### config.mk
export PLATFORM = ihp-sg13g2
export DESIGN_NAME = mem_arb
export DESIGN_NICKNAME = d
export VERILOG_FILES = /design/src/rtl/mem_arb.sv
export SDC_FILE = /design/constraint.sdc
export NUM_CORES = 1
export LEC_CHECK = 0
export ABC_AREA = 1
export ABC_CLOCK_PERIOD_IN_PS = 2100
export BUFFER_PORTS_ARGS = -buffer_cell sg13g2_buf_4
export CAP_MARGIN = 40
export CORE_MARGIN = 20
export CORE_UTILIZATION = 43
export DETAILED_ROUTE_END_ITERATION = 7
export PLACE_DENSITY = 0.79
export SYNTH_ARGS = -nofsm -noshare
export SYNTH_HDL_FRONTEND = slang
export SYNTH_SLANG_ARGS = --single-unit
### constraint.sdc
create_clock -name clock -period 2.1 [get_ports clock]
set_input_delay 0.21 -clock clock [delete_from_list [all_inputs] [get_ports clock]]
set_output_delay 0.21 -clock clock [all_outputs]
set_load 0.01 [all_outputs]
### src/rtl/mem_arb.sv
// mem_arb: round-robin arbiter granting NCH request channels onto one shared memory port.
// Latency: grant registered one edge after req_valid is seen in IDLE; completion one edge after mem_rdy.
// Backpressure: one transaction in flight; requesters hold req_valid until their req_rdy pulse.
//
// Ports:
//   clock, reset          sole rising-edge clock; asynchronous active-high reset
//   req_valid/req_wen     per-channel request and write enable (bit i = channel i)
//   req_addr/req_wdata    channel i fields at [i*AW +: AW] / [i*DW +: DW]
//   req_rdy               one-cycle completion pulse to the granted channel
//   req_rdata             read data captured at completion, held until the next one
//   mem_valid/addr/wdata/wen  forwarded request, stable while the transaction is open
//   mem_rdata/mem_rdy     memory response; mem_rdy is a one-cycle pulse
//   err                   timeout abort pulse
//
// Optional feature: define MEM_ARB_TIMEOUT_EN to abort a transaction after TIMEOUT
// cycles without mem_rdy. Without it, BUSY waits indefinitely and err is tied low.
module mem_arb #(
  parameter int NCH     = 2,
  parameter int AW      = 32,
  parameter int DW      = 32,
  parameter int TIMEOUT = 255
) (
  input  logic              clock,
  input  logic              reset,
  input  logic [NCH-1:0]    req_valid,
  input  logic [NCH*AW-1:0] req_addr,
  input  logic [NCH*DW-1:0] req_wdata,
  input  logic [NCH-1:0]    req_wen,
  output logic [NCH-1:0]    req_rdy,
  output logic [DW-1:0]     req_rdata,
  output logic              mem_valid,
  output logic [AW-1:0]     mem_addr,
  output logic [DW-1:0]     mem_wdata,
  output logic              mem_wen,
  input  logic [DW-1:0]     mem_rdata,
  input  logic              mem_rdy,
  output logic              err
);

  localparam int CW = (NCH > 1) ? $clog2(NCH) : 1;

  typedef enum logic {
    IDLE = 1'b0,
    BUSY = 1'b1
  } state_t;

  state_t        state;
  state_t        state_nxt;
  logic [CW-1:0] last_grant;
  logic [CW-1:0] grant;
  logic [CW-1:0] pick;
  logic          pick_vld;
  logic [CW-1:0] rr_idx;
  logic          load;
  logic          done;
  logic          abort;

  // Round-robin search starting one past the last grant. The final offset (NCH)
  // lands back on last_grant, so a lone requester always wins.
  always_comb begin
    pick     = last_grant;
    pick_vld = 1'b0;
    rr_idx   = '0;
    for (int off = 1; off <= NCH; off++) begin
      rr_idx = CW'((int'(last_grant) + off) % NCH);
      if (!pick_vld && req_valid[rr_idx]) begin
        pick     = rr_idx;
        pick_vld = 1'b1;
      end
    end
  end

`ifdef MEM_ARB_TIMEOUT_EN
  localparam int TW = (TIMEOUT > 1) ? $clog2(TIMEOUT + 1) : 1;
  logic [TW-1:0] to_cnt;
  logic          to_hit;

  // The counter holds the number of BUSY cycles already spent without mem_rdy;
  // the edge that would make it TIMEOUT is the abort edge.
  assign to_hit = (to_cnt == TW'(TIMEOUT - 1));
`else
  localparam int timeout_unused = TIMEOUT;
`endif

  // State register.
  always_ff @(posedge clock or posedge reset) begin
    if (reset) begin
      state <= IDLE;
    end else begin
      state <= state_nxt;
    end
  end

  // Next-state and transaction strobes.
  always_comb begin
    state_nxt = state;
    load      = 1'b0;
    done      = 1'b0;
    abort     = 1'b0;
    case (state)
      IDLE: begin
        if (pick_vld) begin
          load      = 1'b1;
          state_nxt = BUSY;
        end
      end
      BUSY: begin
        // mem_rdy takes priority over a timeout landing on the same edge.
        if (mem_rdy) begin
          done      = 1'b1;
          state_nxt = IDLE;
        end
`ifdef MEM_ARB_TIMEOUT_EN
        else if (to_hit) begin
          abort     = 1'b1;
          state_nxt = IDLE;
        end
`endif
      end
      default: state_nxt = IDLE;
    endcase
  end

  // mem_valid is exactly "a transaction is open".
  assign mem_valid = (state == BUSY);

  // Request capture, grant bookkeeping and completion.
  always_ff @(posedge clock or posedge reset) begin
    if (reset) begin
      mem_addr   <= '0;
      mem_wdata  <= '0;
      mem_wen    <= 1'b0;
      req_rdy    <= '0;
      req_rdata  <= '0;
      grant      <= '0;
      last_grant <= CW'(NCH - 1);
    end else begin
      req_rdy <= '0;
      if (load) begin
        mem_addr   <= req_addr[pick*AW +: AW];
        mem_wdata  <= req_wdata[pick*DW +: DW];
        mem_wen    <= req_wen[pick];
        grant      <= pick;
        last_grant <= pick;
      end
      if (done) begin
        req_rdata <= mem_rdata;
      end
      if (done || abort) begin
        req_rdy[grant] <= 1'b1;
      end
    end
  end

`ifdef MEM_ARB_TIMEOUT_EN
  always_ff @(posedge clock or posedge reset) begin
    if (reset) begin
      to_cnt <= '0;
      err    <= 1'b0;
    end else begin
      err <= abort;
      if (load) begin
        to_cnt <= '0;
      end else if (state == BUSY && !mem_rdy && !to_hit) begin
        to_cnt <= to_cnt + TW'(1);
      end
    end
  end
`else
  assign err = 1'b0;
`endif

endmodule
==> flow_summary.rst, run 1 <==
.. list-table::
   :header-rows: 1

   * - Metric
     - Value
   * - Clk_skew
     - 4.34 ps
   * - Worst hold stages
     - 2
   * - Startpoint of the most critical hold path
     - mem_rdy
   * - Number of resized instances in the post-cts repair step
     - 0
   * - Yosys cell types
     - 19
   * - Total number of H-tree levels
     - 4
   * - Number of antenna violations at the first check in global routing
     - 0
   * - Clock sinks
     - 102
   * - Detail-routed net length per standard cell
     - 31.6 µm
   * - Number of cells produced by synthesis
     - 458
   * - Area added between synthesis and finish
     - 53.1%
   * - MaxCap Viol Count
     - 0
   * - Floorplan die width
     - 182 µm
   * - Tap Cells
     - 0
   * - Root buffer cell
     - sg13g2_buf_8
   * - Violations in the final reports
     - fanout limit
   * - Power density over cell area
     - 615 nW/µm²
   * - Standard cell core area
     - 19300 µm²
   * - Global-route total usage across every layer
     - 0.101
   * - Yosys synthesis warning count
     - 1
   * - Global-route wire length before repair
     - 36900 µm
   * - Peak Freq
     - 790 MHz
   * - Clock-pin slew of the registers on the worst-case setup and hold paths
     - 30 ps
   * - Antenna fix cells
     - 0
   * - GRT overflow
     - 0
   * - Mean cell area of the mapped netlist
     - 18.9 µm²
   * - Dominant delay contributor by cell family on the critical path
     - buffers and inverters
   * - Worst reg-to-reg path cell count
     - 6
   * - Vias
     - 4532
   * - Most repeated cell in the gate-level netlist after synthesis
     - sg13g2_nand3_1
   * - Postcts setup bufs
     - 0
   * - Number of nets with antenna violations after routing
     - 0
   * - Critical path launch point type
     - flop
   * - Largest net degree at the start of global routing
     - 17
   * - Worst VDD drop
     - 0.00762 V
   * - Run status
     - complete, but fails checks
   * - IO Pins
     - 268
   * - CP endpoint kind
     - flop
   * - Util after Layout
     - 0.687
   * - Stage delay of the slowest cell on the critical path
     - 230 ps
   * - Number of clock buffers inserted by TritonCTS
     - 17
   * - Total buffers and inverters traversed by the critical path
     - 3
   * - Setup-violating endpoint count in the final report
     - 0
   * - Total of buffers placed on input and output ports
     - 266
   * - Sequential fraction of the synthesis area
     - 0.578
   * - Shortest clock period the worst path allows after layout
     - 1270 ps
   * - Area share of the leading cell type in the synthesized netlist
     - 0.578
   * - Vertical die dimension
     - 182 µm
   * - Final hold violation count
     - 0
   * - Worst path arrival time
     - 1440 ps
   * - Total wire length after detailed routing
     - 24800 µm
   * - Layout cell share with drive strength beyond 1
     - 0.375
   * - Post-synthesis cell type with the largest combined area
     - sg13g2_dfrbpq_1
   * - Final HPWL from detailed placement
     - 20900 µm
   * - Tightest Pin Transition
     - 258 ps
   * - Setup repair after global routing missed its margin
     - no
   * - Hold Path Sink
     - mem_valid$_DFF_PP0_
   * - Rows
     - 36
   * - Cell with the largest stage delay on the worst path
     - sg13g2_nor2_2
   * - Starting density of the core
     - 0.449
   * - Commonest cells in the synthesized netlist
     - sg13g2_nand3_1, sg13g2_dfrbpq_1, sg13g2_nand2_1
   * - DRC violation count after routing
     - 0
   * - Top FF cell, synth
     - sg13g2_dfrbpq_1
   * - Setup TNS
     - 0 ps
   * - Hold Crit Class
     - in -> reg
   * - Layout filler cell count
     - 873
   * - Type of the setup path with the least slack
     - reg -> reg
   * - Required time at the endpoint of the critical path
     - 2270 ps
   * - Endpoint of the worst register-to-register path
     - mem_addr[23]$_DFFE_PP0P_
   * - Clock tree from TritonCTS
     - built
   * - Syn_nets
     - 625
   * - Biggest area contributors in the synthesized netlist
     - sg13g2_dfrbpq_1, sg13g2_nand3_1, sg13g2_mux2_1
   * - Via count of the first global-routing pass
     - 4764
   * - Flip-flop and latch count after synthesis
     - 102
   * - Worst-path cell chain
     - nor2_2 -> buf_1 -> buf_1 -> buf_1 -> nand3_1 -> nand3_1
   * - Worst-case clock buffer depth
     - 2
   * - Worst reg2reg startpoint
     - mem_valid$_DFF_PP0_
   * - Global placement routability congestion
     - 0.615
   * - Worst slew margin
     - 0.897
   * - Initial DRT Pass Iterations
     - 4
   * - Register-to-register setup slack
     - 830 ps
   * - Clock latency at the later pin of the worst-skew pair
     - 300 ps
   * - Count of hold-fix buffers inserted at cts
     - 0
   * - Detailed router's first-iteration violation count
     - 239
   * - Largest fanout on the critical path
     - 8
   * - Leakage power summed over all cells
     - 508 nW
   * - Vias per std cell
     - 5.76
   * - Final Slew Violations
     - 0
   * - Die Outline Area
     - 33000 µm²
   * - Netlist Area Pre-Place
     - 8640 µm²
   * - Post-layout net count
     - 946
   * - Cell repeated most along the worst path
     - sg13g2_buf_1
   * - Final clock period utilization by the worst path
     - 0.603
   * - Max-fanout violation count
     - 1
==> cells in the final DEF, fill, tap and decap left out, drive strengths merged <==
cell    count
tielo       1
nand3     195
nor2        5
inv        16
nand2      72
buf       360
nor2b       1
mux2       32
dfrbpq    102
a21oi       2
o21ai       1
==> cell families (layout without fill, tap and decap cells) <==
logic type             Yosys count  in the layout  share of synthesized area
flip-flops                     102            102                      0.578
AND/OR/NAND/NOR                273            273                      0.272
buffers and inverters           47            376                     0.0787
AO/OA/AOI/OAI                    3              3                    0.00315
multiplexers                    32             32                     0.0672
other                            1              1                   0.000840
==> area by class of cell <==
type,count,area [µm²],share of cell area
Clock inverter,10,54.4,0.00411
Inverter,6,41.7,0.00315
Tie cell,1,7.26,0.000548
Sequential cell,102,5000,0.377
Timing Repair Buffer,343,4430,0.335
Clock buffer,17,749,0.0566
Multi-Input combinational cell,308,2960,0.224
==> worst register-to-register path: stages, from the launching register on <==
cell             delay (ps)
sg13g2_dfrbpq_1         210
sg13g2_nor2_2           230
sg13g2_buf_1            200
sg13g2_buf_1            170
sg13g2_buf_1            180
sg13g2_nand3_1          120
sg13g2_nand3_1           50
==> metrics by stage <==
stage          instance area [µm²]  power [mW]  std cells  hold slack [ps]  worst slack [ps]
2_1_floorplan                 8650        5.07        458              243               790
3_3_place_gp                 12400        6.37        760              252               809
3_5_place_dp                 12400        6.44        760              263               739
4_1_cts                      13200        8.20        787             74.0               835
5_1_grt                      13200        8.50        787             59.6               704
6_report                     13200        8.14        787             77.9               834
==> state kept, by name (all words and copies together), names as in the netlist <==
register    count
last_grant      1
mem_valid       1
grant           1
req_rdata      32
mem_addr       32
req_rdy         2
mem_wdata      32
mem_wen         1
==> where the power goes <==
part	switching, mW	internal (mW)	total [mW]
clock	0.587	1.15	1.74
sequential	0.298	3.70	4.00
combinational	1.10	1.30	2.40
==> worst max path at each step <==
stage,from,cells past startpoint,endpoint,slack [ps]
2_1_floorplan,reset,1,grant$_DFFE_PP0P_,790
4_1_cts,mem_valid$_DFF_PP0_,6,mem_addr[23]$_DFFE_PP0P_,840
3_3_place_gp,req_valid[0],8,mem_addr[27]$_DFFE_PP0P_,810
5_1_grt,mem_valid$_DFF_PP0_,6,mem_addr[27]$_DFFE_PP0P_,700
3_5_place_dp,req_valid[0],8,mem_addr[23]$_DFFE_PP0P_,740
6_report,mem_valid$_DFF_PP0_,6,mem_addr[23]$_DFFE_PP0P_,830
==> routing by layer <==
layer | up-vias | wire length (µm) | track usage
Metal5 | - | 0 | 0
Metal4 | 0 | 338 | 0
Metal3 | 68 | 10800 | 0.152
Metal2 | 2139 | 13700 | 0.263
Metal1 | 2325 | - | -
Power figures use the tool's default switching activity.
==> run 2, diff against run 1 <==
--- a/config.mk
+++ b/config.mk
@@ -5,8 +5,8 @@
 export SDC_FILE = /design/constraint.sdc
 export NUM_CORES = 1
 export LEC_CHECK = 0
-export ABC_AREA = 1
-export ABC_CLOCK_PERIOD_IN_PS = 2100
+export ABC_AREA = 0
+export ABC_CLOCK_PERIOD_IN_PS = 1100
 export BUFFER_PORTS_ARGS = -buffer_cell sg13g2_buf_4
 export CAP_MARGIN = 40
 export CORE_MARGIN = 20
==> constraint.sdc (replaced) <==
create_clock -name clock -period 1.1 [get_ports clock]
set_input_delay 0.11 -clock clock [delete_from_list [all_inputs] [get_ports clock]]
set_output_delay 0.11 -clock clock [all_outputs]
set_load 0.01 [all_outputs]
==> flow_summary.rst, run 2 <==
.. list-table::
   :header-rows: 1

   * - Metric
     - Value
   * - Run status
     - complete, but fails checks (unchanged)
   * - Violations in the final reports
     - fanout limit (unchanged)
   * - Area added between synthesis and finish
     - 71.6% (was 53.1%)
   * - Worst reg-to-reg path cell count
     - 4 (was 6)
   * - Syn_nets
     - 626 (was 625)
   * - Total number of H-tree levels
     - 4 (unchanged)
   * - Crit path depth
     - 6 (unchanged)
   * - Number of antenna violations at the first check in global routing
     - 0 (unchanged)
   * - Commonest cells in the synthesized netlist
     - sg13g2_nand3_1, sg13g2_dfrbpq_1, sg13g2_o21ai_1 (was sg13g2_nand3_1, sg13g2_dfrbpq_1, sg13g2_nand2_1)
   * - Hold Crit Class
     - in -> reg (unchanged)
   * - Via count of the first global-routing pass
     - 5199 (was 4764)
   * - Antenna fix cells
     - 0 (unchanged)
   * - Worst-path cell chain
     - dlygate4sd3_1 -> buf_4 -> nand2_1 -> buf_4 -> buf_1 -> mux2_1 (was nor2_2 -> buf_1 -> buf_1 -> buf_1 -> nand3_1 -> nand3_1)
   * - Type of the setup path with the least slack
     - in -> reg (was reg -> reg)
   * - Die Outline Area
     - 32900 µm² (was 33000 µm²)
   * - Area share of the leading cell type in the synthesized netlist
     - 0.581 (was 0.578)
   * - IO Pins
     - 268 (unchanged)
   * - Worst slew margin
     - 0.903 (was 0.897)
   * - Hold Path Sink
     - mem_wen$_DFFE_PP0P_ (was mem_valid$_DFF_PP0_)
   * - Stage delay of the slowest cell on the critical path
     - 390 ps (was 230 ps)
   * - Total of buffers placed on input and output ports
     - 266 (unchanged)
   * - Sequential fraction of the synthesis area
     - 0.581 (was 0.578)
   * - GRT overflow
     - 0 (unchanged)
   * - Compound-cell area share of the yosys netlist
     - 0.0732 (was 0.00315)
   * - Max-fanout violation count
     - 1 (unchanged)
   * - Vertical die dimension
     - 181 µm (was 182 µm)
   * - Final clock period utilization by the worst path
     - 0.935
   * - Placed cell count
     - 777 (was 760)
   * - Startpoint of the most critical hold path
     - req_wen[1] (was mem_rdy)
   * - Standard cell core area
     - 19200 µm² (was 19300 µm²)
   * - Total wire length after detailed routing
     - 31300 µm (was 24800 µm)
   * - Net switching power
     - 3.84 mW (was 1.99 mW)
   * - Setup-violating endpoint count in the final report
     - 0 (unchanged)
   * - Dominant delay contributor by cell family on the critical path
     - buffers and inverters (unchanged)
   * - Register-to-register setup slack
     - 70 ps (was 830 ps)
   * - Layout cell share with drive strength beyond 1
     - 0.352 (was 0.375)
   * - Clk_skew
     - 10.2 ps (was 4.34 ps)
   * - Clock latency at the later pin of the worst-skew pair
     - 300 ps (about the same)
   * - Root buffer cell
     - sg13g2_buf_8 (unchanged)
   * - Post-layout net count
     - 1037 (was 946)
   * - Vias
     - 5460 (was 4532)
   * - Top FF cell, synth
     - sg13g2_dfrbpq_1 (unchanged)
   * - Part of the total power dissipated in sequential elements
     - 0.487 (was 0.491)
   * - Largest fanout on the critical path
     - 7 (was 8)
   * - Tap Cells
     - 0 (unchanged)
   * - Final Slew Violations
     - 0 (unchanged)
   * - Multiplexer share of the synthesized area
     - 0.0675 (was 0.0672)
   * - Power after layout
     - 15.4 mW (was 8.14 mW)
   * - Clock-pin slew of the registers on the worst-case setup and hold paths
     - 30 ps (about the same)
   * - Critical path launch point type
     - primary input (was flop)
   * - Biggest area contributors in the synthesized netlist
     - sg13g2_dfrbpq_1, sg13g2_nand3_1, sg13g2_o21ai_1 (was sg13g2_dfrbpq_1, sg13g2_nand3_1, sg13g2_mux2_1)
   * - Clk pwr share
     - 0.218 (was 0.214)
   * - Clock tree from TritonCTS
     - built (unchanged)
   * - Rows
     - 36 (unchanged)
   * - Tightest Pin Transition
     - 244 ps (was 258 ps)
   * - Yosys cell types
     - 15 (was 19)
   * - Commonest non-fill, non-tap cell in the layout
     - sg13g2_buf_4 (unchanged)
   * - Final HPWL from detailed placement
     - 21900 µm (was 20900 µm)
   * - Largest family of logic cells by synthesized area
     - simple AND/OR/NAND/NOR gates (unchanged)
   * - Required time at the endpoint of the critical path
     - 1270 ps (was 2270 ps)
   * - Setup TNS
     - 0 ps (unchanged)
   * - CP endpoint kind
     - flop (unchanged)
   * - Power density over cell area
     - 1040 nW/µm² (was 615 nW/µm²)
   * - Vias per std cell
     - 6.22 (was 5.76)
   * - Worst hold stages
     - 3 (was 2)
   * - Switching fraction of total power
     - 0.250 (was 0.244)
   * - Largest regs
     - mem_addr: 32 flops, mem_wdata: 32 flops, req_rdata: 32 flops (unchanged)
   * - Netlist Area Pre-Place
     - 8600 µm² (was 8640 µm²)
   * - Global-route total usage across every layer
     - 0.112 (was 0.101)
   * - Worst path arrival time
     - 1200 ps (was 1440 ps)
   * - Detailed router's first-iteration violation count
     - 413 (was 239)
   * - Internal power of the cells
     - 11.5 mW (was 6.15 mW)
   * - Floorplan die width
     - 181 µm (was 182 µm)
   * - DRC violation count after routing
     - 0 (unchanged)
   * - Post-synthesis cell type with the largest combined area
     - sg13g2_dfrbpq_1 (unchanged)
   * - Clock sinks
     - 102 (unchanged)
   * - Mean cell area of the mapped netlist
     - 18.7 µm² (was 18.9 µm²)
   * - Setup repair after global routing missed its margin
     - no (unchanged)
   * - Total buffers and inverters traversed by the critical path
     - 4 (was 3)
   * - Final cell count without fillers
     - 878 (was 787)
   * - Worst-case clock buffer depth
     - 2 (unchanged)
   * - Endpoint of the worst register-to-register path
     - mem_wdata[18]$_DFFE_PP0P_ (was mem_addr[23]$_DFFE_PP0P_)
   * - Global placement routability congestion
     - 0.616 (was 0.615)
   * - Number of clock buffers inserted by TritonCTS
     - 17 (unchanged)
   * - Largest net degree at the start of global routing
     - 17 (unchanged)
   * - Leading cell types in the layout, fill and taps excluded
     - sg13g2_buf_4, sg13g2_nand3_1, sg13g2_dfrbpq_1 (unchanged)
   * - Global-route wire length before repair
     - 40700 µm (was 36900 µm)
   * - MaxCap Viol Count
     - 0 (unchanged)
   * - Cell with the largest stage delay on the worst path
     - sg13g2_dlygate4sd3_1 (was sg13g2_nor2_2)
   * - Number of cells produced by synthesis
     - 459 (was 458)
   * - Simple-Gate Fraction of Synth Area
     - 0.214 (was 0.272)
   * - Shortest clock period the worst path allows after layout
     - 1030 ps
   * - Util after Layout
     - 0.769 (was 0.687)
   * - Flip-flop and latch count after synthesis
     - 102 (unchanged)
   * - Number of nets with antenna violations after routing
     - 0 (unchanged)
   * - Worst reg2reg startpoint
     - mem_valid$_DFF_PP0_ (unchanged)
   * - Detail-routed net length per standard cell
     - 35.7 µm (was 31.6 µm)
   * - Peak Freq
     - 973 MHz
   * - Logic pwr share
     - 0.295 (about the same)
   * - Leakage power summed over all cells
     - 461 nW (was 508 nW)
   * - Most repeated cell in the gate-level netlist after synthesis
     - sg13g2_nand3_1 (unchanged)
   * - Worst VDD drop
     - 0.00890 V (was 0.00762 V)
   * - Synthesized-area fraction occupied by xor and xnor cells
     - 0 (unchanged)
   * - Initial DRT Pass Iterations
     - 5 (was 4)
   * - Starting density of the core
     - 0.448 (was 0.449)
   * - Final hold violation count
     - 0 (unchanged)
   * - Cell repeated most along the worst path
     - sg13g2_buf_4 (was sg13g2_buf_1)
   * - Timing startpoint of the critical path
     - mem_rdy (was mem_valid$_DFF_PP0_)
   * - Yosys synthesis warning count
     - 1 (unchanged)
-- run 2: cell types whose count changed after synthesis, sizes merged --
cell    change
nand2      -70
o21ai      +66
buf         +7
a21oi       -2
a22oi       +2
inv         -2
nor2        -2
nand2b      +1
nor2b       +1
-- run 2: timing repair --
action,in CTS,in global routing
gates resized for setup,0,1
hold buffers,33,41
endpoints found under the setup margin,0,1
hold endpoints to repair,31,35
setup buffers,0,0
-- run 2: area by class of cell --
class                   instances  area (µm²)
tie cells                       1        7.26
multi-input cells             304        3050
flip-flops and latches        102        5000
fillers                       673        4440
inverters                       4        27.2
clock buffers                  17         749
clock inverters                10        54.4
repair buffers                440        5880
-- run 2: power by group through the flow --
stage,Combinational (mW),Sequential (mW),Clock [mW]
3_3_place_gp,4.14,7.43,0
5_1_grt,4.85,7.57,3.50
3_5_place_dp,4.21,7.48,0
4_1_cts,4.33,7.44,3.35
2_1_floorplan,1.41,7.60,0
6_report,4.54,7.49,3.36
-- run 2: cell families (layout without fill, tap and decap cells) --
family / after synthesis / after routing
muxes: 32 / 32
other: 1 / 1
AOI/OAI and AO/OA: 69 / 69
and+or+nand+nor: 203 / 203
buffers and inverters: 52 / 471
DFF: 102 / 102
-- run 2: worst max-delay path by stage --
| stage | endpoint |
|---|---|
| after floorplan | req_rdata[10]$_DFFE_PP0P_ |
| after global placement | mem_addr[11]$_DFFE_PP0P_ |
| after detailed placement | mem_addr[18]$_DFFE_PP0P_ |
| after CTS | mem_addr[18]$_DFFE_PP0P_ |
| after global routing | mem_addr[15]$_DFFE_PP0P_ |
| final | req_rdata[20]$_DFFE_PP0P_ |
-- run 2: routing by layer --
layer	global-route usage	vias to the layer above	routed length, µm
Metal1	-	2571	-
Metal2	0.268	2631	15700
Metal3	0.185	253	14100
Metal4	0.00312	5	1530
Metal5	0	-	18
-- run 2: tightest hold or removal path, delay by kind of cell --
kind          cells  cell delay (ps)
simple gates      2               90
buf+inv           1               60
-- run 2: stage by stage --
step | hold slack (ps) | worst slack (ps) | cell area (µm²)
3_5_place_dp | 247 | 83.8 | 12700
2_1_floorplan | 191 | 309 | 8610
6_report | 8.77 | 71.9 | 14800
3_3_place_gp | 242 | 158 | 12700
5_1_grt | 3.44 | 19.1 | 14800
4_1_cts | 0.154 | 67.3 | 14100
==> run 3, diff against run 2 <==
--- a/config.mk
+++ b/config.mk
@@ -6,10 +6,9 @@
 export NUM_CORES = 1
 export LEC_CHECK = 0
 export ABC_AREA = 0
-export ABC_CLOCK_PERIOD_IN_PS = 1100
+export ABC_CLOCK_PERIOD_IN_PS = 910
 export BUFFER_PORTS_ARGS = -buffer_cell sg13g2_buf_4
 export CAP_MARGIN = 40
-export CORE_MARGIN = 20
 export CORE_UTILIZATION = 43
 export DETAILED_ROUTE_END_ITERATION = 7
 export PLACE_DENSITY = 0.79
==> constraint.sdc (replaced) <==
create_clock -name clock -period 0.91 [get_ports clock]
set_input_delay 0.091 -clock clock [delete_from_list [all_inputs] [get_ports clock]]
set_output_delay 0.091 -clock clock [all_outputs]
set_load 0.01 [all_outputs]
==> flow_summary.rst, run 3 (synthesis results as in run 2) <==
.. list-table::
   :header-rows: 1

   * - Metric
     - Value
   * - Worst slack after detailed placement
     - -110 ps (was 83.8 ps)
   * - Total number of H-tree levels
     - 4 (unchanged)
   * - Standard cell core area
     - 19700 µm² (was 19200 µm²)
   * - Cell with the largest stage delay on the worst path
     - sg13g2_dfrbpq_2 (was sg13g2_dlygate4sd3_1)
   * - IO Pins
     - 268 (unchanged)
   * - Hold Crit Class
     - in -> reg (unchanged)
   * - Required time at the endpoint of the critical path
     - 1070 ps (was 1270 ps)
   * - GRT overflow
     - 0 (unchanged)
   * - Shortest clock period the worst path allows after layout
     - 901 ps
   * - Vias per std cell
     - 6.20 (was 6.22)
   * - Largest fanout on the critical path
     - 8 (was 7)
   * - Final Slew Violations
     - 0 (unchanged)
   * - Run status
     - complete, but fails checks (unchanged)
   * - Detail-routed net length per standard cell
     - 36.4 µm (was 35.7 µm)
   * - Worst-case clock buffer depth
     - 2 (unchanged)
   * - Total buffers and inverters traversed by the critical path
     - 3 (was 4)
   * - Setup-violating endpoint count in the final report
     - 0 (unchanged)
   * - Violations in the final reports
     - fanout limit (unchanged)
   * - Number of antenna violations at the first check in global routing
     - 0 (unchanged)
   * - Post-layout net count
     - 1101 (was 1037)
   * - Global placement routability congestion
     - 0.603 (was 0.616)
   * - Setup repair after global routing missed its margin
     - yes (was no)
   * - Register-to-register setup slack
     - 9 ps (was 70 ps)
   * - Number of nets with antenna violations after routing
     - 0 (unchanged)
   * - Via count of the first global-routing pass
     - 5868 (was 5199)
   * - Final hold violation count
     - 0 (unchanged)
   * - CP endpoint kind
     - flop (unchanged)
   * - Critical path launch point type
     - flop (was primary input)
   * - Vias
     - 5836 (was 5460)
   * - DRC violation count after routing
     - 0 (unchanged)
   * - Clock tree from TritonCTS
     - built (unchanged)
   * - Layout cell share with drive strength beyond 1
     - 0.384 (was 0.352)
   * - Power density over cell area
     - 1190 nW/µm² (was 1040 nW/µm²)
   * - Type of the setup path with the least slack
     - reg -> reg (was in -> reg)
   * - Peak Freq
     - 1110 MHz
   * - Die Outline Area
     - 31100 µm² (was 32900 µm²)
   * - Worst VDD drop
     - 0.0317 V (was 0.00890 V)
   * - Tap Cells
     - 0 (unchanged)
   * - Commonest non-fill, non-tap cell in the layout
     - sg13g2_buf_4 (unchanged)
   * - Setup TNS
     - 0 ps (unchanged)
   * - Largest net degree at the start of global routing
     - 17 (unchanged)
   * - Worst slew margin
     - 0.909 (was 0.903)
   * - Clk_skew
     - 4.60 ps (was 10.2 ps)
   * - Final setup slack of the worst path
     - 9.32 ps (was 71.9 ps)
   * - Area added between synthesis and finish
     - 87.7% (was 71.6%)
   * - Clock sinks
     - 102 (unchanged)
   * - Final HPWL from detailed placement
     - 21400 µm (was 21900 µm)
   * - Root buffer cell
     - sg13g2_buf_8 (unchanged)
   * - Max-fanout violation count
     - 1 (unchanged)
   * - Largest regs
     - mem_addr: 32 flops, mem_wdata: 32 flops, req_rdata: 32 flops (unchanged)
   * - Global-route wire length before repair
     - 47200 µm (was 40700 µm)
   * - Clock-pin slew of the registers on the worst-case setup and hold paths
     - 30 ps (about the same)
   * - Global-route total usage across every layer
     - 0.138 (was 0.112)
   * - Initial DRT Pass Iterations
     - 4 (was 5)
   * - Rows
     - 37 (was 36)
   * - MaxCap Viol Count
     - 0 (unchanged)
   * - Total wire length after detailed routing
     - 34300 µm (was 31300 µm)
   * - Antenna fix cells
     - 0 (unchanged)
   * - Total of buffers placed on input and output ports
     - 266 (unchanged)
   * - Starting density of the core
     - 0.436 (was 0.448)
   * - Worst path arrival time
     - 1060 ps (was 1200 ps)
   * - Number of clock buffers inserted by TritonCTS
     - 17 (unchanged)
   * - Clock latency at the later pin of the worst-skew pair
     - 290 ps (was 300 ps)
   * - Tightest Pin Transition
     - 227 ps (was 244 ps)
   * - Leakage power summed over all cells
     - 448 nW (was 461 nW)
   * - Vertical die dimension
     - 176 µm (was 181 µm)
   * - Final clock period utilization by the worst path
     - 0.990
   * - Detailed router's first-iteration violation count
     - 446 (was 413)
   * - Leading cell types in the layout, fill and taps excluded
     - sg13g2_buf_4, sg13g2_nand3_1, sg13g2_dlygate4sd3_1 (was sg13g2_buf_4, sg13g2_nand3_1, sg13g2_dfrbpq_1)
   * - Dominant delay contributor by cell family on the critical path
     - buffers and inverters (unchanged)
   * - Power after layout
     - 19.2 mW (was 15.4 mW)
   * - Worst-path cell chain
     - buf_1 -> nand2_1 -> buf_8 -> buf_4 -> mux2_1 (was dlygate4sd3_1 -> buf_4 -> nand2_1 -> buf_4 -> buf_1 -> mux2_1)
   * - Floorplan die width
     - 176 µm (was 181 µm)
   * - Stage delay of the slowest cell on the critical path
     - 230 ps (was 390 ps)
-- run 3: final cells by class --
| cell class | count | area [µm²] |
|---|---|---|
| flip-flops and latches | 102 | 5000 |
| clock inverters | 10 | 54.4 |
| repair buffers | 504 | 7260 |
| inverters | 4 | 27.2 |
| tie cells | 1 | 7.26 |
| fillers | 606 | 3580 |
| multi-input cells | 304 | 3060 |
| clock buffers | 17 | 749 |
-- run 3: final timing paths --
path / startpoint / to / cells after the start
max in group asynchronous: reset / req_rdata[7]$_DFFE_PP0P_ / 4
min in group asynchronous: reset / mem_wdata[29]$_DFFE_PP0P_ / 3
hold reg to reg: grant$_DFFE_PP0P_ / req_rdy[0]$_DFF_PP0_ / 1
setup reg to reg: mem_valid$_DFF_PP0_ / req_rdata[19]$_DFFE_PP0P_ / 5
setup / recovery: mem_valid$_DFF_PP0_ / req_rdata[19]$_DFFE_PP0P_ / 5
hold / removal: req_addr[50] / mem_addr[18]$_DFFE_PP0P_ / 3
-- run 3: timing repair --
action	in CTS	in global routing
pin swaps	0	22
setup buffers	1	4
hold buffers	125	6
endpoints found under the hold margin	86	5
endpoints found under the setup margin	35	52
resized for setup	5	43
-- run 3: metal layers --
metal,global-route usage,wire length [µm],part of all wire,up-vias
Metal1,-,-,-,2704
Metal2,0.358,18100,0.53,2841
Metal5,0,2,0.000058,-
Metal3,0.203,14300,0.42,289
Metal4,0.00785,1980,0.058,2
-- run 3: per-stage QoR --
| step | hold WS (ps) | cells | util | instance area, µm² |
|---|---|---|---|---|
| after floorplan | 172 | 459 | - | 8610 |
| after global placement | 241 | 777 | 0.656 | 12900 |
| final | 3.10 | 942 | 0.818 | 16200 |
| after global routing | 3.24 | 942 | 0.818 | 16200 |
| after detailed placement | 243 | 779 | 0.657 | 13000 |
| after CTS | 0.0649 | 932 | 0.802 | 15800 |
-- run 3: power breakdown --
| part | switching [mW] | internal, mW | total (mW) |
|---|---|---|---|
| registers | 0.788 | 8.34 | 9.13 |
| logic | 2.63 | 3.38 | 6.01 |
| clock network | 1.41 | 2.66 | 4.08 |
| total | 4.83 | 14.4 | 19.2 |
-- run 3: tightest hold or removal path: stages --
cell and delay [ps]:
sg13g2_buf_4 60, sg13g2_nand3_1 40, sg13g2_nand3_1 60
